File: src/rtl/his_builder_fsm.sv
// Per-pixel coarse time-of-flight histogram builder with streaming peak tracking.
// Each completed frame publishes every pixel's peak bin and then clears the histograms.
module his_builder_fsm #(
  parameter int Np                = 10,
  parameter int PIXEL_NUM_PER_RAM = 3,
  parameter int ACQ_NUM           = 2,
  parameter int DATA_NUM          = 2,
  parameter int BIN_BITS          = 5,
  parameter int CNT_W             = 8
) (
  input  logic          clk,
  input  logic          res,
  input  logic          wrEn,
  input  logic [Np-1:0] data,
  output logic [Np-1:0] peakResult [PIXEL_NUM_PER_RAM],
  output logic          stateDbg
);

  // valid/ready: there is no ready; a sample is consumed on every rising edge with wrEn high.

  localparam int SMP_W   = (DATA_NUM > 1) ? $clog2(DATA_NUM) : 1;
  localparam int PIX_W   = (PIXEL_NUM_PER_RAM > 1) ? $clog2(PIXEL_NUM_PER_RAM) : 1;
  localparam int ACQ_W   = (ACQ_NUM > 1) ? $clog2(ACQ_NUM) : 1;
  localparam int NUM_BIN = 1 << BIN_BITS;

  typedef enum logic {IDLE = 1'b0, ACCUM = 1'b1} state_t;

  state_t state, stateNext;

  logic [SMP_W-1:0]    smp;
  logic [PIX_W-1:0]    pix;
  logic [ACQ_W-1:0]    acq;
  logic [CNT_W-1:0]    hist   [PIXEL_NUM_PER_RAM][NUM_BIN];
  logic [CNT_W-1:0]    maxCnt [PIXEL_NUM_PER_RAM];
  logic [BIN_BITS-1:0] maxBin [PIXEL_NUM_PER_RAM];
  logic [BIN_BITS-1:0] binNext[PIXEL_NUM_PER_RAM];

  logic                accept;
  logic                hit;
  logic                lastSmp, lastPix, lastAcq;
  logic                frameEnd;
  logic [BIN_BITS-1:0] bin;
  logic [CNT_W-1:0]    curCnt;
  logic [CNT_W-1:0]    newCnt;

  // State register
  always_ff @(posedge clk or negedge res) begin
    if (!res) state <= IDLE;
    else      state <= stateNext;
  end

  // Next-state logic: samples are accepted in both states, IDLE only marks "nothing seen yet"
  always_comb begin
    stateNext = state;
    case (state)
      IDLE:    if (wrEn) stateNext = ACCUM;
      ACCUM:   stateNext = ACCUM;
      default: stateNext = IDLE;
    endcase
  end

  // Output / datapath control
  always_comb begin
    accept   = wrEn;
    hit      = wrEn && (data != '0);
    lastSmp  = (smp == SMP_W'(DATA_NUM - 1));
    lastPix  = (pix == PIX_W'(PIXEL_NUM_PER_RAM - 1));
    lastAcq  = (acq == ACQ_W'(ACQ_NUM - 1));
    frameEnd = accept && lastSmp && lastPix && lastAcq;
    stateDbg = state;
  end

  assign bin    = data[Np-1 -: BIN_BITS];
  assign curCnt = hist[pix][bin];
  assign newCnt = (curCnt == {CNT_W{1'b1}}) ? curCnt : curCnt + 1'b1;

  // Tracker values including the current sample, so the publish sees the frame's last hit
  always_comb begin
    for (int p = 0; p < PIXEL_NUM_PER_RAM; p++) begin
      binNext[p] = maxBin[p];
      if (hit && (pix == PIX_W'(p)) && (newCnt > maxCnt[p])) binNext[p] = bin;
    end
  end

  always_ff @(posedge clk or negedge res) begin
    if (!res) begin
      smp <= '0;
      pix <= '0;
      acq <= '0;
    end else if (accept) begin
      if (lastSmp) begin
        smp <= '0;
        if (lastPix) begin
          pix <= '0;
          acq <= lastAcq ? '0 : acq + 1'b1;
        end else begin
          pix <= pix + 1'b1;
        end
      end else begin
        smp <= smp + 1'b1;
      end
    end
  end

  always_ff @(posedge clk or negedge res) begin
    if (!res) begin
      for (int p = 0; p < PIXEL_NUM_PER_RAM; p++) begin
        for (int b = 0; b < NUM_BIN; b++) hist[p][b] <= '0;
        maxCnt[p]     <= '0;
        maxBin[p]     <= '0;
        peakResult[p] <= '0;
      end
    end else if (frameEnd) begin
      for (int p = 0; p < PIXEL_NUM_PER_RAM; p++) begin
        for (int b = 0; b < NUM_BIN; b++) hist[p][b] <= '0;
        maxCnt[p]     <= '0;
        maxBin[p]     <= '0;
        peakResult[p] <= {binNext[p], {(Np-BIN_BITS){1'b0}}};
      end
    end else if (hit) begin
      hist[pix][bin] <= newCnt;
      // Strictly greater: on a tie the bin that reached the count first keeps the peak
      if (newCnt > maxCnt[pix]) begin
        maxCnt[pix] <= newCnt;
        maxBin[pix] <= bin;
      end
    end
  end

endmodule

File: config.mk
export PLATFORM = ihp-sg13g2
export DESIGN_NAME = his_builder_fsm
export DESIGN_NICKNAME = d
export VERILOG_FILES = /design/src/rtl/his_builder_fsm.sv
export SDC_FILE = /design/constraint.sdc
export NUM_CORES = 2
export LEC_CHECK = 0
export BUFFER_PORTS_ARGS = -buffer_cell sg13g2_buf_2
export CORE_MARGIN = 20
export CORE_UTILIZATION = 35
export CTS_CLUSTER_SIZE = 8
export DETAILED_ROUTE_END_ITERATION = 10
export GPL_TIMING_DRIVEN = 0
export HOLD_SLACK_MARGIN = 0.15
export PLACE_DENSITY_LB_ADDON = 0.25
export SYNTH_ARGS = -nofsm -noshare
export SYNTH_HDL_FRONTEND = slang
export SYNTH_SLANG_ARGS = --single-unit
File: constraint.sdc
create_clock -name clk -period 4.7 [get_ports clk]
set_clock_uncertainty 0.05 [all_clocks]
set_input_delay 0.235 -clock clk [delete_from_list [all_inputs] [get_ports clk]]
set_output_delay 0.235 -clock clk [all_outputs]
set_load 0.005 [all_outputs]
# Word level (Yosys, flattened, before mapping)
# Index checks and enable logic that the tools add are counted.
# Widths: inputs -> output; s select.
# classes
add_sub_neg,4
n_lt_le_gt_ge,8
n_eq_ne,3
n_mux,37
bitwise,3
reduce_logical,19
# op_table
cell,count
$mux 768,2
$bwmux 768,1
$mux 256,3
$bmux 256 s2,1
$demux 256 s2,1
$mux 24,3
$mux 8,7
$mux 15,3
$bmux 8 s5,1
$demux 8 s5,1
$gt 8x8->1,4
$bwmux 24,1
$mux 5,4
$bmux 8 s2,1
$demux 8 s2,1
$bwmux 15,1
$logic_and 1x1->1,12
$demux 5 s2,1
$reduce_bool 10->1,1
$add 8x1->8 const B,1
$eq 8x8->1 const B,1
$ge 6x6->1 const B,1
$lt 6x1->1 const B,1
$not 5->6,1
other kinds (15),20
# word_totals
regBits,827
output_inout_bits,31
elab_cells,183

# Longest topological paths before layout
# logic_depth
depth_word,13
ltp_mapped,23

# Worst setup path after synthesis
# No wires, ideal clock.
# synth_timing
kind,flip-flop to flip-flop
start,register pix[0]
end,register maxCnt[0] in the netlist's numbering
t_arrival_ns,2.413
setup_slack_ns,2.099
stages_incl_launch_ff,23
n_path_buf,10
path_cell_list,dfrbpq_1 buf_8 buf_16 buf_16 buf_16 mux2_1 a22oi_1 mux4_1 or3_1 buf_1 a221oi_1 buf_4 and3_2 buf_8 mux2_1 buf_4 a221oi_1 o21ai_1 nand4_1 buf_8 nor2_2 buf_8 a221oi_1
# synth_via
elab_chain_len,13
# synth_rtl
item,line_no,text
from (decl),31,logic [PIX_W-1:0] pix;
from (signal assigned),97,pix <= pix + 1'b1;
"parallel branches: the longest is 13 deep, another holds $add 8x1->8",n/a,
"to (signal, indexed assignment)",124,maxCnt[pix] <= newCnt;
to (decl),34,logic [CNT_W-1:0] maxCnt [PIXEL_NUM_PER_RAM];
# Parallel ways; which one is timed is not known. The select of a mux whose other input is x is not followed.
# A chain may end at the register's enable or synchronous reset.

# Final worst setup path
# layout_timing
start,register pix[0]
end,register hist[722] in the netlist's numbering
# layout_via
elab_chain_len,12
# layout_rtl
item,line_no,text
$not 2->3 (implied by the code),"74, 121",
$bmux 256 s2,74,assign curCnt = hist[pix][bin];
$mux 256 (implied by the code) (2 in a row),74,
$bmux 8 s5,74,
$mux 8 (implied by the code) (2 in a row),74,
$add 8x1->8 or $eq 8x8->1 (tied branches),75,assign newCnt = (curCnt == {CNT_W{1'b1}}) ? curCnt : curCnt + 1'b1;
$mux 8,75,
$bwmux 768,121,hist[pix][bin] <= newCnt;
$mux 768,120,end else if (hit) begin
$mux 768,113,end else if (frameEnd) begin
"to (signal, indexed assignment)",121,
to (decl),33,logic [CNT_W-1:0] hist [PIXEL_NUM_PER_RAM][NUM_BIN];
# Parallel ways exist; a longest one is shown, timed or not. The select of a mux whose other input is x is not followed.

==> impl_metrics.env <==
export IMPL_synth_seq_area_share=0.5078
export IMPL_initial_core_util=0.3539
export IMPL_drv_fanout=1
export IMPL_vdd_drop_max_mv=5.818
export IMPL_drc=0
export IMPL_cts_tree="done"
export IMPL_synthesis_area_sq_um=79790
export IMPL_yosys_register_bits=827
export IMPL_routed_wl_um=313700
export IMPL_syn_to_final_growth_pct=13.64
export IMPL_total_power_mw=23.10
export IMPL_status="finished with violations"
export IMPL_wl_metal4_um=35290
export IMPL_cts_root_buf="buf_16"
export IMPL_worstPathMaxFanout=8
export IMPL_wirelength_metal2_um=126300
export IMPL_io_pins=44
export IMPL_drt_antenna_violating_nets=0
export IMPL_hold_path_end="lastSmp$_DFFE_PN0P_"
export IMPL_powerDensity_nw_per_um2=254.8
export IMPL_syn_area_per_cell_sq_um=17.23
export IMPL_crit_required_ns=4.89
export IMPL_diodes=0
export IMPL_nets=5376
export IMPL_clock_latency_ns=0.37
export IMPL_setup_viol=0
export IMPL_max_slew_worst_pin_slew_ns=0.6546
export IMPL_switching_power_mw=6.527
export IMPL_violations="max-fanout violations"
export IMPL_reg2reg_from="pix[0]$_DFFE_PN0P_"
export IMPL_cts_max_path_buffers=3
export IMPL_critPathLaunchType="flop"
export IMPL_worstHoldStart="lastSmp$_DFFE_PN0P_"
export IMPL_p_clk_frac=0.272
export IMPL_num_rows=125
export IMPL_drv_slew=0
export IMPL_switching_share=0.2825
export IMPL_r2r_cells=25
export IMPL_grt_max_degree=17
export IMPL_fmaxAchievable_ghz=0.2152
export IMPL_antenna_found_initial=1
export IMPL_path_class="flop to flop"
export IMPL_grt_pass1_wl_um=409600
export IMPL_cts_made_buffers=121
export IMPL_fin_crit_sh=0.9886
export IMPL_drtPass1Iterations=6
export IMPL_gp_congestion=0.6203
export IMPL_grt_overflow=0
export IMPL_r2r_end="hist[722]$_DFFE_PN0P_"
export IMPL_dieHeight_um=517.5
export IMPL_min_period_ns=4.647
export IMPL_dieWidth_um=517.5
export IMPL_clkTransAtPathRegs_ns=0.03
export IMPL_taps=0
export IMPL_core_area_sq_um=225400
export IMPL_drive_above_1_share=0.1002
export IMPL_vias=42400
export IMPL_maxSlewHeadroom=0.7389
export IMPL_die_area_sq_um=267800
export IMPL_cp_arrival_ns=4.84
export IMPL_p_int_mw=16.57
export IMPL_htreeDepth=4
export IMPL_fin_util=0.4022
export IMPL_wl_per_cell_um=58.41
export IMPL_combPwrFrac=0.273
export IMPL_critPathCaptureType="flop"
export IMPL_p_seq_frac=0.455
export IMPL_grt_pass1_vias=39500
export IMPL_rsz0062_at_grt="no"
export IMPL_ys_flop_type="dfrbpq_1"
export IMPL_synth_cells=4630
export IMPL_max_cap_viol_count=0
export IMPL_clock_sinks=827
export IMPL_yosysWarnings=1
export IMPL_hpwlAfterDp_um=249800
export IMPL_hold_viol=0
export IMPL_min_path_cells=1
export IMPL_r2r_slack_ns=0.05
export IMPL_io_buffers=22
export IMPL_min_path_type="flop to flop"
export IMPL_wl_metal3_um=143800
export IMPL_p_leak_nw=8976
export IMPL_via_per_inst=7.896
export IMPL_grtUsageTotal=0.1474
export IMPL_synthDistinctLibCells=36
export IMPL_drt_iter0_drc=4547
cell type report:
| cell class | instances | area [sq um] |
|---|---|---|
| buffer | 599 | 6154 |
| clock buffer | 130 | 5897 |
| fill | 13780 | 134800 |
| inverter | 36 | 199.6 |
| multi-input combinational | 3167 | 32940 |
| sequential | 827 | 40510 |
| tie | 15 | 108.9 |
| timing repair buffer | 596 | 4864 |
cells by family (layout without fill, tap and decap cells):
| family | Yosys count | count (layout) | share of synthesized area |
|---|---|---|---|
| flops | 827 | 827 | 0.5078 |
| compound gates | 1051 | 1051 | 0.1251 |
| mux | 502 | 502 | 0.1159 |
| xor+xnor | 3 | 3 | 0.0005458 |
| buf+inv | 635 | 1361 | 0.07964 |
| simple gates | 1611 | 1611 | 0.1709 |
| other cells | 1 | 15 | 0.00009097 |
worst max-delay path: stages, from the launching register on:
cell and delay (ns):
dfrbpq_1 0.18, buf_8 0.10, buf_16 0.10, buf_16 0.08
buf_2 0.36, buf_8 0.20, buf_4 0.13, buf_2 0.25
nor2b_1 0.08, mux2_1 0.18, a22oi_1 0.21, nand4_1 0.29
nor4_2 0.19, buf_2 0.17, a221oi_1 0.07, buf_4 0.11
and3_2 0.09, buf_4 0.09, a21oi_1 0.09, buf_2 0.13
buf_2 0.22, buf_2 0.20, buf_2 0.24, buf_1 0.27
buf_2 0.27, o21ai_1 0.11
sequential cells by signal, indices dropped and copies added (netlist names):
name and cells:
hist 768, maxCnt 24, maxBin 15, peakResult 15
pix 2, acq 1, lastSmp 1, stateDbg 1
cells in the mapped netlist (all sizes together), types with 36 or more instances:
library cell | count | area share
a21oi | 296 | 0.034
a22oi | 154 | 0.021
buf | 599 | 0.077
dfrbpq | 827 | 0.51
inv | 36 | 0.0025
mux2 | 495 | 0.11
nand2 | 153 | 0.014
nand3 | 524 | 0.060
nand4 | 42 | 0.0057
nor2 | 560 | 0.051
nor2b | 220 | 0.025
o21ai | 566 | 0.064
per-layer routing:
metal | vias up | track usage | share of wire
Metal5 | - | 0.01034 | 0.026
Metal4 | 388 | 0.02448 | 0.11
Metal3 | 2874 | 0.2472 | 0.46
Metal2 | 20910 | 0.3143 | 0.40
Metal1 | 18230 | - | -
layout by cell type, fill, tap and decap left out, drive strengths merged, types with 4 or more instances in the layout:
cell         count
or3              7
or2              6
dfrbpq         827
nand3b           7
a22oi          154
nand4           42
or4              8
nor4            10
nor2           560
nor2b          220
tielo           15
a21o            10
nor3            24
nand2b          26
mux2           495
nand2          153
a221oi          25
buf           1321
o21ai          566
nand3          524
and2            21
a21oi          296
dlygate4sd3      4
mux4             7
inv             36
through the flow:
| step | setup WS [ns] | TNS (ns) | cell area (sq um) | hold slack, ns | cells |
|---|---|---|---|---|---|
| after floorplan | 2.099 | 0 | 79890 | 0.2059 | 4644 |
| after global placement | -6.935 | -5133.52 | 80090 | 0.2179 | 4666 |
| after detailed placement | -1.835 | -932.18 | 84110 | 0.2232 | 5220 |
| after CTS | 0.001865 | 0 | 90510 | 0.2346 | 5367 |
| after global routing | 0.001126 | 0 | 90670 | 0.2429 | 5370 |
| final | 0.05347 | 0 | 90670 | 0.2293 | 5370 |
power by group through the flow:
| stage | combinational [mW] | clock (mW) | sequential (mW) |
|---|---|---|---|
| final | 6.30 | 6.29 | 10.5 |
| after global placement | 5.35 | 0 | 10.9 |
| after floorplan | 3.00 | 0 | 10.5 |
| after global routing | 6.39 | 6.47 | 10.5 |
| after detailed placement | 6.07 | 0 | 10.6 |
| after CTS | 6.09 | 6.21 | 10.5 |
worst max path at each step:
stage / startpoint / end / cells after the start
floorplan: pix[0]$_DFFE_PN0P_ / maxCnt[0]$_DFFE_PN0P_ / 22
global placement: res / hist[333]$_DFFE_PN0P_ / 1
detailed placement: pix[0]$_DFFE_PN0P_ / hist[469]$_DFFE_PN0P_ / 25
CTS: pix[0]$_DFFE_PN0P_ / hist[572]$_DFFE_PN0P_ / 25
global route: pix[0]$_DFFE_PN0P_ / hist[342]$_DFFE_PN0P_ / 27
finish: pix[0]$_DFFE_PN0P_ / hist[722]$_DFFE_PN0P_ / 25
repair_timing:
action,CTS,global route
setup endpoints to repair,822,376
endpoints found under the hold margin,7,0
pin swaps,8,4
hold buffers,4,0
setup buffers,13,3
gates resized for setup,118,36
gates cloned,0,0
Power figures use the tool's default switching activity.
